$ cat config.mk
export PLATFORM = ihp-sg13g2
export DESIGN_NAME = fetch_ctrl
export DESIGN_NICKNAME = d
export VERILOG_FILES = /design/src/rtl/fetch_pkg.sv /design/src/rtl/plus4.sv /design/src/rtl/fetch_ctrl.sv
export SDC_FILE = /design/constraint.sdc
export NUM_CORES = 1
export LEC_CHECK = 0
export BUFFER_PORTS_ARGS = -buffer_cell sg13g2_buf_2
export CAP_MARGIN = 20
export CORE_ASPECT_RATIO = 1.4
export CORE_MARGIN = 20
export CORE_UTILIZATION = 56
export CTS_CLUSTER_SIZE = 5
export DETAILED_ROUTE_END_ITERATION = 12
export PLACE_DENSITY = 0.95
export SYNTH_ARGS = -nofsm -noshare
export SYNTH_HDL_FRONTEND = slang
export SYNTH_HIERARCHICAL = 1
export SYNTH_SLANG_ARGS = --single-unit
$ cat constraint.sdc
create_clock -name clk -period 5.3 [get_ports clk]
set_clock_uncertainty 0.1 [all_clocks]
set_input_delay 0.53 -clock clk [delete_from_list [all_inputs] [get_ports clk]]
set_output_delay 0.53 -clock clk [all_outputs]
set_load 0.02 [all_outputs]
$ cat src/rtl/fetch_pkg.sv
// Shared types and constants for the RV32I fetch stage.
package fetch_pkg;

   typedef enum logic [1:0] {
      BOOT,
      REQ,
      WAIT,
      HOLD
   } fetch_state_t;

   localparam logic [31:0] NOP_INST         = 32'h0000_0013;
   localparam logic [31:0] PC_ALIGN_MASK    = 32'hFFFF_FFFC;
   localparam logic [31:0] DEFAULT_RESET_PC = 32'h0000_0000;

endpackage

$ cat src/rtl/plus4.sv
// Sequential-address adder: y = a + 4, wrapping modulo 2^XLEN.
module plus4 #(
   parameter int XLEN = 32
) (
   input  logic [XLEN-1:0] a,
   output logic [XLEN-1:0] y
);

   assign y = a + XLEN'(4);

endmodule

$ cat src/rtl/fetch_ctrl.sv
// Program-counter sequencer: one outstanding imem read at a time, redirect
// handling with squash of wrong-path responses, valid/ready hand-off to decode.
module fetch_ctrl
   import fetch_pkg::*;
#(
   parameter logic [31:0] RESET_PC = DEFAULT_RESET_PC,
   parameter int          XLEN     = 32
) (
   input  logic            clk,
   input  logic            rst,
   output logic            imem_req_valid,
   input  logic            imem_req_ready,
   output logic [XLEN-1:0] imem_addr,
   input  logic            imem_rsp_valid,
   input  logic [XLEN-1:0] imem_rsp_data,
   input  logic            redirect_valid,
   input  logic [XLEN-1:0] redirect_pc,
   output logic            if_valid,
   input  logic            if_ready,
   output logic [XLEN-1:0] if_pc,
   output logic [XLEN-1:0] if_inst,
   output logic [XLEN-1:0] if_pc_plus4
);

   fetch_state_t    state;
   logic [XLEN-1:0] pc;
   logic [XLEN-1:0] pc_seq;
   logic [XLEN-1:0] target;
   logic            squash;

   assign target = redirect_pc & PC_ALIGN_MASK;

   plus4 #(.XLEN(XLEN)) u_pc_inc (.a(pc),    .y(pc_seq));
   plus4 #(.XLEN(XLEN)) u_link   (.a(if_pc), .y(if_pc_plus4));

   assign imem_req_valid = (state == REQ);
   assign imem_addr      = pc;

   // A redirect always wins over the sequential path; a request already
   // accepted for the old PC is marked squashed so its response is dropped.
   always_ff @(posedge clk or posedge rst) begin
      if (rst) begin
         state    <= BOOT;
         pc       <= RESET_PC;
         squash   <= 1'b0;
         if_valid <= 1'b0;
         if_inst  <= NOP_INST;
         if_pc    <= RESET_PC;
      end else begin
         case (state)
            BOOT: begin
               if (redirect_valid) pc <= target;
               state <= REQ;
            end
            REQ: begin
               if (redirect_valid) begin
                  pc <= target;
                  if (imem_req_ready) begin
                     squash <= 1'b1;
                     state  <= WAIT;
                  end
               end else if (imem_req_ready) begin
                  state <= WAIT;
               end
            end
            WAIT: begin
               if (redirect_valid) begin
                  pc <= target;
                  if (imem_rsp_valid) begin
                     squash <= 1'b0;
                     state  <= REQ;
                  end else begin
                     squash <= 1'b1;
                  end
               end else if (imem_rsp_valid) begin
                  if (squash) begin
                     squash <= 1'b0;
                     state  <= REQ;
                  end else begin
                     if_inst  <= imem_rsp_data;
                     if_pc    <= pc;
                     if_valid <= 1'b1;
                     state    <= HOLD;
                  end
               end
            end
            HOLD: begin
               // A same-cycle decode handshake still transfers; decode kills it.
               if (redirect_valid) begin
                  pc       <= target;
                  if_valid <= 1'b0;
                  state    <= REQ;
               end else if (if_ready) begin
                  pc       <= pc_seq;
                  if_valid <= 1'b0;
                  state    <= REQ;
               end
            end
            default: state <= BOOT;
         endcase
      end
   end

endmodule

## Word-level counts from Yosys, hierarchy flattened

Index checks and enable logic that the tools add are counted.

| operators by class | value |
|---|---|
| reductions and logical operators | 9 |
| shift operators | 0 |
| multiply operators | 0 |
| divide/modulo/power cells | 0 |
| muxes and demuxes | 24 |
| $add $sub $neg | 2 |
| $lt $le $gt $ge | 0 |
| eq/ne operators | 11 |
| bitwise gates (word level) | 2 |

Operator list:

| cell | number |
|---|---|
| 32-bit two-way mux | 3 |
| 32-bit by 3-bit adder with 32-bit output (second input constant) | 2 |
| 32-bit one-hot mux with 2 select lines | 1 |
| 2-bit two-way mux | 7 |
| 1-bit two-way mux | 10 |
| 2-bit one-hot mux with 4 select lines | 1 |
| 4-bit AND reduction | 2 |
| 2-bit by 1-bit inequality test with 1-bit output (second input constant) | 3 |
| 2-bit inequality test (second input constant) | 3 |
| 3-bit inequality test (second input constant) | 2 |
| 5-bit AND reduction | 1 |
| 2-bit equality test (second input constant) | 2 |
| 1-bit one-hot mux with 2 select lines | 2 |
| 2-bit nonzero test | 2 |
| 3-bit AND reduction | 1 |
| 3-bit OR reduction | 1 |
| 2-bit by 1-bit equality test with 1-bit output (second input constant) | 1 |
| 2-bit logical NOT | 1 |
| 1-bit NOT | 2 |
| 2-bit AND reduction | 1 |

| word-level totals | value |
|---|---|
| logic and storage cells | 54 |
| memories kept | 0 |
| bits in latches | 0 |
| register bits | 100 |
| memory bits (writable) | 0 |
| bits of input ports | 70 |
| ROM bits | 0 |

## Longest topological paths before layout

Gate-level depths: netlist of the first run.

| depth | value |
|---|---|
| word-level depth | 4 |
| depth in mapped cells | 8 |
| mapped depth without buffers | 6 |

## Hierarchy

The synthesis of the first run kept the hierarchy.

Modules (own cells, without submodules):

| module | times used | cells an instance | area an instance (um2) |
|---|---|---|---|
| fetch_ctrl | 1 | 339 | 7792.8 |
| plus4 | 2 | 82 | 930.8 |

## Worst setup path after synthesis of the first run

OpenSTA, ideal clock, no wires.

| timing path | value |
|---|---|
| path kind | register to output |
| start point | register if_pc[3] |
| end point | output if_pc_plus4[28] |
| path slack | 3493 ps |
| arrival time | 1177 ps |
| cell stages (with the launch flop) | 7 |
| cell sequence | dfrbpq_1 -> nand4_1 -> buf_4 -> or4_1 -> buf_4 -> nor4_1 -> xor2_1 |

| on the way | value |
|---|---|
| cells in the longest elaborated chain, start to end | 1 |

RTL lines:

| item | RTL line | source |
|---|---|---|
| from (decl) | fetch_ctrl.sv:20 | `output logic [XLEN-1:0] if_pc,` |
| from (signal assigned) | fetch_ctrl.sv:81 | `if_pc <= pc;` |
| 32-bit by 3-bit adder with 32-bit output | plus4.sv:9 | `assign y = a + XLEN'(4);` |
| to (decl) | fetch_ctrl.sv:22 | `output logic [XLEN-1:0] if_pc_plus4` |

No other way between the ends.

## Worst setup path after layout of the first run

| timing path | value |
|---|---|
| start point | register if_pc[3] |
| end point | output if_pc_plus4[29] |

The elaborated chain is that of the path after synthesis.

==> run_results.csv, run 1 <==
group,metric,value,unit
pwr,switching_share,28.6,%
floorplanning,fp.dieW,151,um
floorplanning,dieArea,29500,um^2
clock_tree,cts.sinks,100,
clock_tree,ctsHoldBuffers,0,
status,violations,"fanout limit",
critical_path,timing.rr.end,"imem_addr[31]",
pwr,power_density,260,nW/um^2
timing,min_period_over_period,50.7,%
final_layout,antenna_cells,0,
floorplanning,dieHeight,195,um
placement,placedCellCount,722,
final_layout,drive_above_1_share,30.5,%
final_layout,fin_cells,751,
clock_tree,cts.htree.levels,4,
critical_path,worstPathCellList,"nand4_1 > or4_1 > buf_1 > nor4_1 > xor2_1 > buf_2",
logic_synthesis,synth_seq_area_share,50.7,%
timing,drv_slew,0,
logic_synthesis,syn-num-nets,573,
final_layout,fin_util,72.7,%
critical_path,arrival,2060,ps
critical_path,crit_required,4670,ps
critical_path,crit_fanout,8,
route,antenna_left,0,
global_routing,grt_pass1_wl,34100,um
floorplanning,taps,0,
critical_path,crit_type,"reg2out",
clock_tree,clk_latency,300,ps
final_layout,nets,811,
logic_synthesis,yosysWarnings,5,
route,drt_iter0_drc,345,
logic_synthesis,syn_area_per_cell,19.2,um^2
timing,fin_crit,2690,ps
global_routing,overflow,0,
worst_hold_path,worstHoldStart,"if_inst[31]",
timing,finalSetupViolCount,0,
pwr,p_switching,905,uW
critical_path,slowest_stage,"nand4_1",
global_routing,grt_pass1_vias,4593,
route,vias_per_cell,6.24,
timing,fmax,0.372,GHz
placement,port_buffers,197,
clock_tree,cts_tree,"done",
global_routing,antenna_found_initial,0,
pwr,totalPowerFinal,3.16,mW
timing,setup_slack,2610,ps
logic_synthesis,synthesis.area,9650,um^2
logic_synthesis,synth_cell_types,31,
route,post-route-drc-count,0,
flow_run,maxCapViolations,0,
worst_hold_path,min_to,"if_inst[31]",
pwr,leakage,382,nW
global_routing,grt.total_usage,10.4,%
pwr,ir_drop,4.22,mV
worst_hold_path,hold_depth,1,
floorplanning,core,16700,um^2
route,routed_wl,22900,um
pwr,pwr-share-comb,28.3,%
critical_path,reg2reg_from,"imem_addr[2]",
critical_path,rr_worst_depth,7,
route,wl_per_cell,30.4,um
pwr,power.internal,2.25,mW
placement,place_ws,2990,ps
clock_tree,root_buffer,"buf_8",
floorplanning,initial_core_util,57.8,%
logic_synthesis,ys_seq_elements,100,
placement,globalplace.congestion,0.598,
final_layout,layout_common_cells,"buf_2, dfrbpq_1, inv_1, mux2_1, buf_1",
critical_path,reg2reg_slack,3360,ps
final_layout,layout_commonest_cell,"buf_2",
critical_path,critPathLaunchType,"flop",
clock_tree,ctsResizeCount,0,
clock_tree,clk_pin_slew,30,ps
worst_hold_path,hold_class,"reg2reg",
route,drtPass1Iterations,4,
global_routing,grt_max_degree,17,
critical_path,cp_slowest_stage_delay,450,ps
final_layout,n_fill_cell,705,
timing,slew_headroom,80.6,%
pwr,seqPwrFrac,50.1,%
placement,hpwl,18100,um
status,status,"complete, but fails checks",
timing,rsz0062_at_grt,"no",
clock_tree,post-cts-setup-buffer-count,0,
critical_path,endpoint_kind,"output port",
timing,hold_viol,0,
clock_tree,cts.path.max_buffers,2,
timing,max_slew.worst_pin.slew,488,ps
pwr,pwr-share-clk,21.6,%
floorplanning,io_pins,200,
timing,drv_fanout,1,
timing,finalSetupTns,0,ps
route,vias,4685,
floorplanning,num_rows,40,
final_layout,syn_to_final_growth,25.7,%
clock_tree,cts_buffers,17,
logic_synthesis,synthCells,503,
[per-layer routing]
metal / wire length, um / global-route usage (%) / vias up / part of all wire [%]
Metal5: 0 / 0 / - / 0
Metal1: - / - / 2292 / -
Metal4: 1170 / 0.528 / 0 / 5.1
Metal2: 12400 / 27.7 / 2152 / 54
Metal3: 9280 / 14.6 / 241 / 41
[metrics by stage]
| step | hold WS (ps) | instance area (um^2) |
|---|---|---|
| finish | 215 | 12100 |
| global route | 228 | 12100 |
| CTS | 219 | 12100 |
| detailed placement | 210 | 11300 |
| global placement | 196 | 11300 |
| floorplan | 199 | 9650 |
[power groups by stage]
stage	logic, mW	clock network (mW)	registers, mW
3_3_place_gp	0.865	0	1.57
4_1_cts	0.903	0.692	1.58
5_1_grt	0.955	0.719	1.61
2_1_floorplan	0.380	0	1.69
6_report	0.892	0.682	1.58
3_5_place_dp	0.898	0	1.59
[flip-flops by register name, summed over array words and instances, names as in the netlist]
signal     cells
if_valid       1
squash         1
if_pc         32
if_inst       32
imem_addr     32
state          2
[synthesized netlist by cell type]
cell type  number  area (um^2)
xnor2_1        36          523
mux2_2          5         99.8
nand2b_1        1         9.07
dfrbpq_1      100         4900
and4_1          2         29.0
a221oi_1       30          435
nand3_1        13          118
or4_1           2         29.0
a21o_1          2         25.4
buf_4           4         58.1
a22oi_1         1         10.8
o21ai_1         3         27.2
and3_2          1         12.7
nand2_1        25          181
nor2_2          1         10.9
a21oi_1         1         9.07
buf_8           1         23.6
buf_1          15          109
nor3_1         42          381
mux2_1         59         1070
xor2_1         22          319
inv_1          83          452
nor2b_2         2         25.4
nor4_2          6          131
buf_2           3         27.2
buf_16          6          272
nor4_1          9         98.0
nor2b_1         1         9.07
and2_1          3         27.2
nor2_1          8         58.1
nand4_1        16          174
[worst max path at each step]
stage / endpoint / start / slack (ps) / cells past startpoint
CTS: if_pc_plus4[29] / if_pc[3] / 2590 / 6
detailed placement: if_pc_plus4[28] / if_pc[3] / 2990 / 6
finish: if_pc_plus4[29] / if_pc[3] / 2610 / 6
global route: if_pc_plus4[29] / if_pc[3] / 2490 / 6
floorplan: if_inst[0] / rst / 2740 / 1
global placement: if_pc_plus4[31] / if_pc[3] / 3090 / 6
[cell type report]
| cell class | count | area [um^2] | share of cell area [%] |
|---|---|---|---|
| Clock buffer | 17 | 749 | 6.17 |
| Clock inverter | 12 | 65.3 | 0.538 |
| Inverter | 83 | 452 | 3.72 |
| Multi-Input combinational cell | 291 | 3810 | 31.4 |
| Sequential cell | 100 | 4900 | 40.4 |
| Timing Repair Buffer | 248 | 2160 | 17.8 |
[cells by family after synthesis]
kind of cell / count (synthesis) / share of synthesized area (%)
AOI/OAI and AO/OA: 37 / 5.26
xor gates and xnor gates: 58 / 8.72
buffers and inverters: 112 / 9.75
DFF: 100 / 50.7
muxes: 64 / 12.1
and+or+nand+nor: 132 / 13.4
[critical path: cells and delay by family (launching register included)]
family / cells / cell delay [ps]
and+or+nand+nor: 3 / 1020
buffers and inverters: 2 / 300
DFF: 1 / 240
xor gates and xnor gates: 1 / 190
No activity file was read; power rests on OpenSTA's default activity.
==> run 2, diff against run 1 <==
- ABC_AREA: not set -> 1
- CORE_UTILIZATION: 56 -> 47
- PLACE_DENSITY: 0.95 -> 0.88
- clock period: 5.3 -> 2.33 ns (I/O delays scaled with it)
==> run_results.csv, run 2 <==
group,metric,value,unit
clock_tree,clk_latency,300,ps
pwr,p_switching,2.52,mW
status,violations,"fanout limit, setup timing",
floorplanning,fp.dieW,160,um
logic_synthesis,syn_area_per_cell,16.2,um^2
floorplanning,core,19500,um^2
placement,placedCellCount,837,
critical_path,critPathBufInv,5,
final_layout,antenna_cells,0,
route,routed_wl,24400,um
critical_path,cpMostUsedCell,"nor3_2",
floorplanning,taps,0,
global_routing,grt_max_degree,17,
final_layout,fin_util,67.2,%
logic_synthesis,synth_seq_area_share,51.4,%
logic_synthesis,synth_commonest_cells,"dfrbpq_1, inv_1, o21ai_1, nand2_1, nand2b_1",
status,status,"complete, but fails checks",
timing,rsz0062_at_grt,"yes",
clock_tree,clk_pin_slew,30,ps
clock_tree,cts.path.max_buffers,2,
pwr,power.internal,5.52,mW
worst_hold_path,hold_class,"in2reg",
route,vias_per_cell,5.58,
floorplanning,io_pins,200,
timing,drv_fanout,1,
route,wl_per_cell,26.5,um
critical_path,critPathTopFamily,"simple AND/OR/NAND/NOR gates",
critical_path,critPathLaunchType,"flop",
timing,setup_slack,-357,ps
critical_path,worstPathCellList,"nand2_2 > nor3_2 > nand4_1 > buf_2 > nor3_2 > nand4_1 > buf_2 > nor3_2 > nand4_1 > buf_4 > nor3_2 > nand4_1 > nor3_2 > buf_8 > nand3_1 > nand2_1 > nand2_1 > buf_2",
global_routing,grt_pass1_wl,34600,um
clock_tree,cts.sinks,100,
pwr,switching_share,31.4,%
floorplanning,initial_core_util,48.8,%
final_layout,layout_commonest_cell,"buf_2",
final_layout,syn_to_final_growth,37.5,%
clock_tree,cts_buffers,17,
route,drtPass1Iterations,5,
logic_synthesis,yosysTopAreaCellShare,51.4,%
route,vias,5123,
final_layout,nets,978,
placement,globalplace.congestion,0.588,
placement,port_buffers,197,
critical_path,arrival,2350,ps
floorplanning,num_rows,43,
logic_synthesis,ys_seq_elements,100,
critical_path,cp_slowest_stage_delay,190,ps
final_layout,drive_above_1_share,27.6,%
critical_path,crit_fanout,6,
logic_synthesis,ys.flop_type,"dfrbpq_1",
global_routing,antenna_found_initial,0,
critical_path,crit_type,"reg2out",
logic_synthesis,synthCells,587,
timing,max_slew.worst_pin.slew,246,ps
critical_path,crit_required,2000,ps
flow_run,maxCapViolations,0,
global_routing,grt_pass1_vias,4803,
critical_path,endpoint_kind,"output port",
pwr,pwr-share-comb,33.8,%
pwr,leakage,516,nW
clock_tree,cts.htree.levels,4,
placement,hpwl,18300,um
clock_tree,root_buffer,"buf_8",
timing,slew_headroom,90.2,%
global_routing,overflow,0,
timing,finalSetupViolCount,11,
final_layout,layout_common_cells,"buf_2, dfrbpq_1, buf_1, inv_1, o21ai_1",
pwr,pwr-share-clk,19.5,%
route,post-route-drc-count,0,
final_layout,fin_cells,918,
logic_synthesis,yosys.area.top_type,"dfrbpq_1",
timing,drv_slew,0,
timing,hold_viol,0,
timing,fmax,0.372,GHz
route,antenna_left,0,
floorplanning,dieHeight,208,um
logic_synthesis,synth_cell_types,24,
pwr,ir_drop,13.9,mV
pwr,seqPwrFrac,46.7,%
logic_synthesis,synth.area.top_cells,"dfrbpq_1, o21ai_1, nand2b_1, mux2_1, nand2_1",
logic_synthesis,synthesis.area,9530,um^2
route,drt_iter0_drc,249,
logic_synthesis,yosysWarnings,5,
pwr,power_density,614,nW/um^2
global_routing,grt.total_usage,9.27,%
floorplanning,dieArea,33400,um^2
logic_synthesis,yosysMostFrequentCell,"dfrbpq_1",
timing,fin_crit,2690,ps
critical_path,slowest_stage,"dfrbpq_1",
logic_synthesis,syn-num-nets,657,
timing,min_period_over_period,115,%
clock_tree,cts_tree,"done",
==> run 2: cell types whose count changed after synthesis, sizes merged, moves of 17 or more <==
cell    previous run  this run
mux2              64        29
nand3             13        46
nand2             25        63
nand2b             1        61
nor3              42        13
nor2b              3        20
o21ai              3        78
a221oi            30         0
==> run 2: final cells by class <==
| class | instances | area, um^2 |
|---|---|---|
| multi-input cells | 378 | 3870 |
| fillers | 885 | 6410 |
| flip-flops and latches | 100 | 4900 |
| repair buffers | 331 | 3060 |
| inverters | 80 | 448 |
| clock inverters | 12 | 65.3 |
| clock buffers | 17 | 749 |
==> run 2: kinds of logic after synthesis <==
kind of cell           count (synthesis)  share of synthesized area (%)
AND/OR/NAND/NOR                      224                           21.1
buffers and inverters                109                           8.17
flip-flops                           100                           51.4
AO/OA/AOI/OAI                         93                           8.91
XOR/XNOR                              32                           4.88
multiplexers                          29                           5.52
==> run 2: repair_timing <==
action                                  4_1_cts  5_1_grt
cloned                                        0        0
resized for setup                             3       13
hold endpoints to repair                      3       23
pin swaps                                     5       13
hold buffers                                  3       23
setup buffers                                30        9
endpoints found under the setup margin       14       23
==> run 2: routing by layer <==
| metal | global-route usage (%) | wire, um |
|---|---|---|
| Metal5 | 0 | 0 |
| Metal4 | 0.0416 | 830 |
| Metal3 | 13.2 | 9960 |
| Metal2 | 25.4 | 13600 |
==> run 2: path summary, 6_finish.rpt <==
check	slack, ps	from	cells after the start	end
max reg2reg	90	imem_addr[2]	18	imem_addr[30]
min in group asynchronous	110	rst	2	if_inst[7]
max	-360	if_pc[3]	18	if_pc_plus4[30]
max in group asynchronous	1270	rst	5	if_pc[26]
min	40	imem_rsp_data[3]	2	if_inst[3]
min reg2reg	190	if_valid	2	if_valid
==> run 2: through the flow <==
stage	hold WS (ps)	total power, mW	worst slack (ps)	instance area, um^2	setup TNS, ps
finish	41.5	8.04	-357	13100	-2290
global route	5.56	8.42	-596	13100	-5490
CTS	3.80	8.00	-427	12700	-3550
detailed placement	185	6.39	-141	11600	-481
global placement	177	6.31	-50.8	11600	-130
floorplan	168	5.26	-329	9540	-2940
==> run 2: worst register-to-register path, stage delays in order, from the launching register on <==
cell and delay, ps:
dfrbpq_1 190, nand2_2 70, nor3_2 90, nand4_1 180, nor3_2 130, nand4_1 160
nor3_2 140, nand4_1 110, buf_2 110, nor3_2 80, nand4_1 160, nor3_2 120
buf_8 110, nand3_1 80, nand2_1 50, nand2_1 40, nand2b_1 80, nand3_1 40
o21ai_1 50
==> run 2: power by group through the flow <==
stage / Combinational (mW) / Clock (mW) / Sequential, mW
after detailed placement: 2.64 / 0 / 3.75
after global placement: 2.58 / 0 / 3.72
final: 2.72 / 1.57 / 3.76
after global routing: 2.93 / 1.66 / 3.83
after CTS: 2.67 / 1.59 / 3.74
after floorplan: 1.19 / 0 / 4.07
==> run 3, diff against run 2 <==
- clock period: 2.33 -> 2.25 ns (I/O delays scaled with it)
==> run_results.csv, run 3 (same netlist as run 2, synthesis figures left out) <==
group,metric,value,unit
global_routing,grt_pass1_wl,33900,um
final_layout,syn_to_final_growth,33.1,%
critical_path,crit_required,1920,ps
global_routing,antenna_found_initial,0,
critical_path,slowest_stage,"dfrbpq_2",
clock_tree,clk_pin_slew,30,ps
critical_path,crit_path_end,"if_pc_plus4[28]",
timing,fmax,0.377,GHz
timing,min_period_over_period,118,%
pwr,ir_drop,9.63,mV
critical_path,critPathTopFamily,"simple AND/OR/NAND/NOR gates",
global_routing,grt_max_degree,17,
placement,hpwl,17900,um
floorplanning,io_pins,200,
timing,finalSetupViolCount,15,
status,violations,"fanout limit, setup timing",
timing,setup_slack,-402,ps
floorplanning,dieHeight,208,um
critical_path,arrival,2330,ps
critical_path,crit_type,"reg2out",
pwr,totalPowerFinal,8.23,mW
flow_run,maxCapViolations,0,
critical_path,endpoint_kind,"output port",
route,drt_iter0_drc,262,
placement,port_buffers,197,
clock_tree,cts.path.max_buffers,2,
floorplanning,fp.dieW,160,um
clock_tree,cts.sinks,100,
global_routing,grt_pass1_vias,4825,
route,vias,4844,
critical_path,reg2reg_slack,0,ps
critical_path,worst_setup_path_startpoint,"if_pc[3]",
route,dr_wl_metal3,9450,um
final_layout,layout_commonest_cell,"buf_2",
timing,fin_crit,2650,ps
critical_path,reg2reg_from,"imem_addr[3]",
floorplanning,dieArea,33400,um^2
clock_tree,clk_latency,290,ps
floorplanning,num_rows,43,
critical_path,cp_slowest_stage_delay,190,ps
critical_path,cpMostUsedCell,"nor3_2",
final_layout,finalInstanceArea,12700,um^2
floorplanning,initial_core_util,48.8,%
timing,slew_headroom,89.4,%
final_layout,drive_above_1_share,28.9,%
critical_path,rr_worst_depth,17,
route,wl_per_cell,25.4,um
timing,max_slew.worst_pin.slew,266,ps
global_routing,overflow,0,
final_layout,antenna_cells,0,
clock_tree,cts_tree,"done",
route,drtPass1Iterations,4,
clock_tree,root_buffer,"buf_8",
critical_path,timing.rr.end,"imem_addr[29]",
route,vias_per_cell,5.47,
route,wl_metal2,12600,um
placement,globalplace.congestion,0.587,
timing,drv_fanout,1,
pwr,leakage,527,nW
timing,rsz0062_at_grt,"yes",
critical_path,critPathLaunchType,"flop",
final_layout,nets,945,
route,routed_wl,22500,um
worst_hold_path,hold_class,"in2reg",
critical_path,crit_cells,16,
route,antenna_left,0,
floorplanning,core,19500,um^2
route,post-route-drc-count,0,
critical_path,worstPathCellList,"nand2_2 > nor3_2 > nand4_1 > nor3_2 > nand4_1 > buf_2 > nor3_2 > nand4_1 > buf_2 > nor3_2 > nand4_1 > nor3_2 > buf_8 > buf_1 > xor2_1 > buf_2",
critical_path,crit_fanout,6,
route,wl_metal4,430,um
timing,drv_slew,0,
critical_path,critPathBufInv,5,
clock_tree,cts_buffers,17,
status,status,"complete, but fails checks",
placement,postPlaceCellArea,11600,um^2
clock_tree,cts.htree.levels,4,
global_routing,grt.total_usage,8.96,%
timing,hold_viol,0,
pwr,power_density,649,nW/um^2
final_layout,layout_common_cells,"buf_2, dfrbpq_1, inv_1, buf_1, o21ai_1",
worst_hold_path,worstHoldStart,"imem_rsp_data[27]",
floorplanning,taps,0,
[run 3: cell types whose count changed in the layout (fill, tap and decap cells not counted), sizes merged]
cell,delta
dlygate4sd3,-21
buf,-12
[run 3: final cells by class]
type | count | area (um^2)
multi-input combinational | 378 | 3870
fill | 934 | 6820
sequential | 100 | 4900
clock inverter | 12 | 65.3
inverter | 80 | 443
clock buffer | 17 | 749
timing repair buffer | 298 | 2650
[run 3: per-stage QoR]
step | instances | hold WS, ps | worst slack (ps) | utilization [%] | setup TNS, ps
2_1_floorplan | 587 | 168 | -401 | - | -4230
3_3_place_gp | 834 | 177 | -50.7 | 59.5 | -137
3_5_place_dp | 834 | 184 | -98.6 | 59.5 | -328
4_1_cts | 888 | 1.11 | -364 | 64.8 | -3030
5_1_grt | 885 | 1.51 | -619 | 65.0 | -6460
6_report | 885 | 25.8 | -402 | 65.0 | -3180
[run 3: repair_timing]
| item | 4_1_cts | 5_1_grt |
|---|---|---|
| endpoints found under the setup margin | 14 | 25 |
| pin swaps | 1 | 6 |
| hold endpoints to repair | 3 | 2 |
| resized for setup | 4 | 12 |
| hold buffers | 3 | 2 |
| setup buffers | 23 | 6 |
[run 3: worst register-to-register path, stage by stage (launching register included)]
cell	delay [ps]
dfrbpq_1	210
nand2_2	100
nor3_2	100
nand4_1	150
nor3_2	120
nand4_1	150
nor3_2	130
nand4_1	110
buf_2	110
nor3_2	90
nand4_1	180
nor3_2	120
buf_8	110
nand3_1	80
nor2b_1	100
nand2b_1	90
nand3_1	50
o21ai_1	50
[run 3: how the worst min path moves through the flow]
| stage | endpoint | slack (ps) | cells after the start |
|---|---|---|---|
| 6_report | if_inst[27] | 30 | 2 |
| 5_1_grt | if_inst[27] | 2 | 2 |
| 4_1_cts | if_inst[27] | 1 | 2 |
| 3_5_place_dp | if_inst[0] | 180 | 2 |
| 3_3_place_gp | if_inst[4] | 180 | 2 |
| 2_1_floorplan | if_inst[0] | 170 | 2 |
[run 3: metal layers]
| metal | GRT usage, % | share of wire (%) | up-vias |
|---|---|---|---|
| Metal1 | - | - | 2567 |
| Metal5 | 0 | 0 | - |
| Metal3 | 13.2 | 42 | 101 |
| Metal2 | 24.0 | 56 | 2176 |
| Metal4 | 0.0971 | 1.9 | 0 |
[run 3: power breakdown]
group | total (mW) | switching, mW | internal [mW]
Sequential | 3.88 | 0.429 | 3.45
Clock | 1.61 | 0.529 | 1.08
Combinational | 2.74 | 1.59 | 1.15
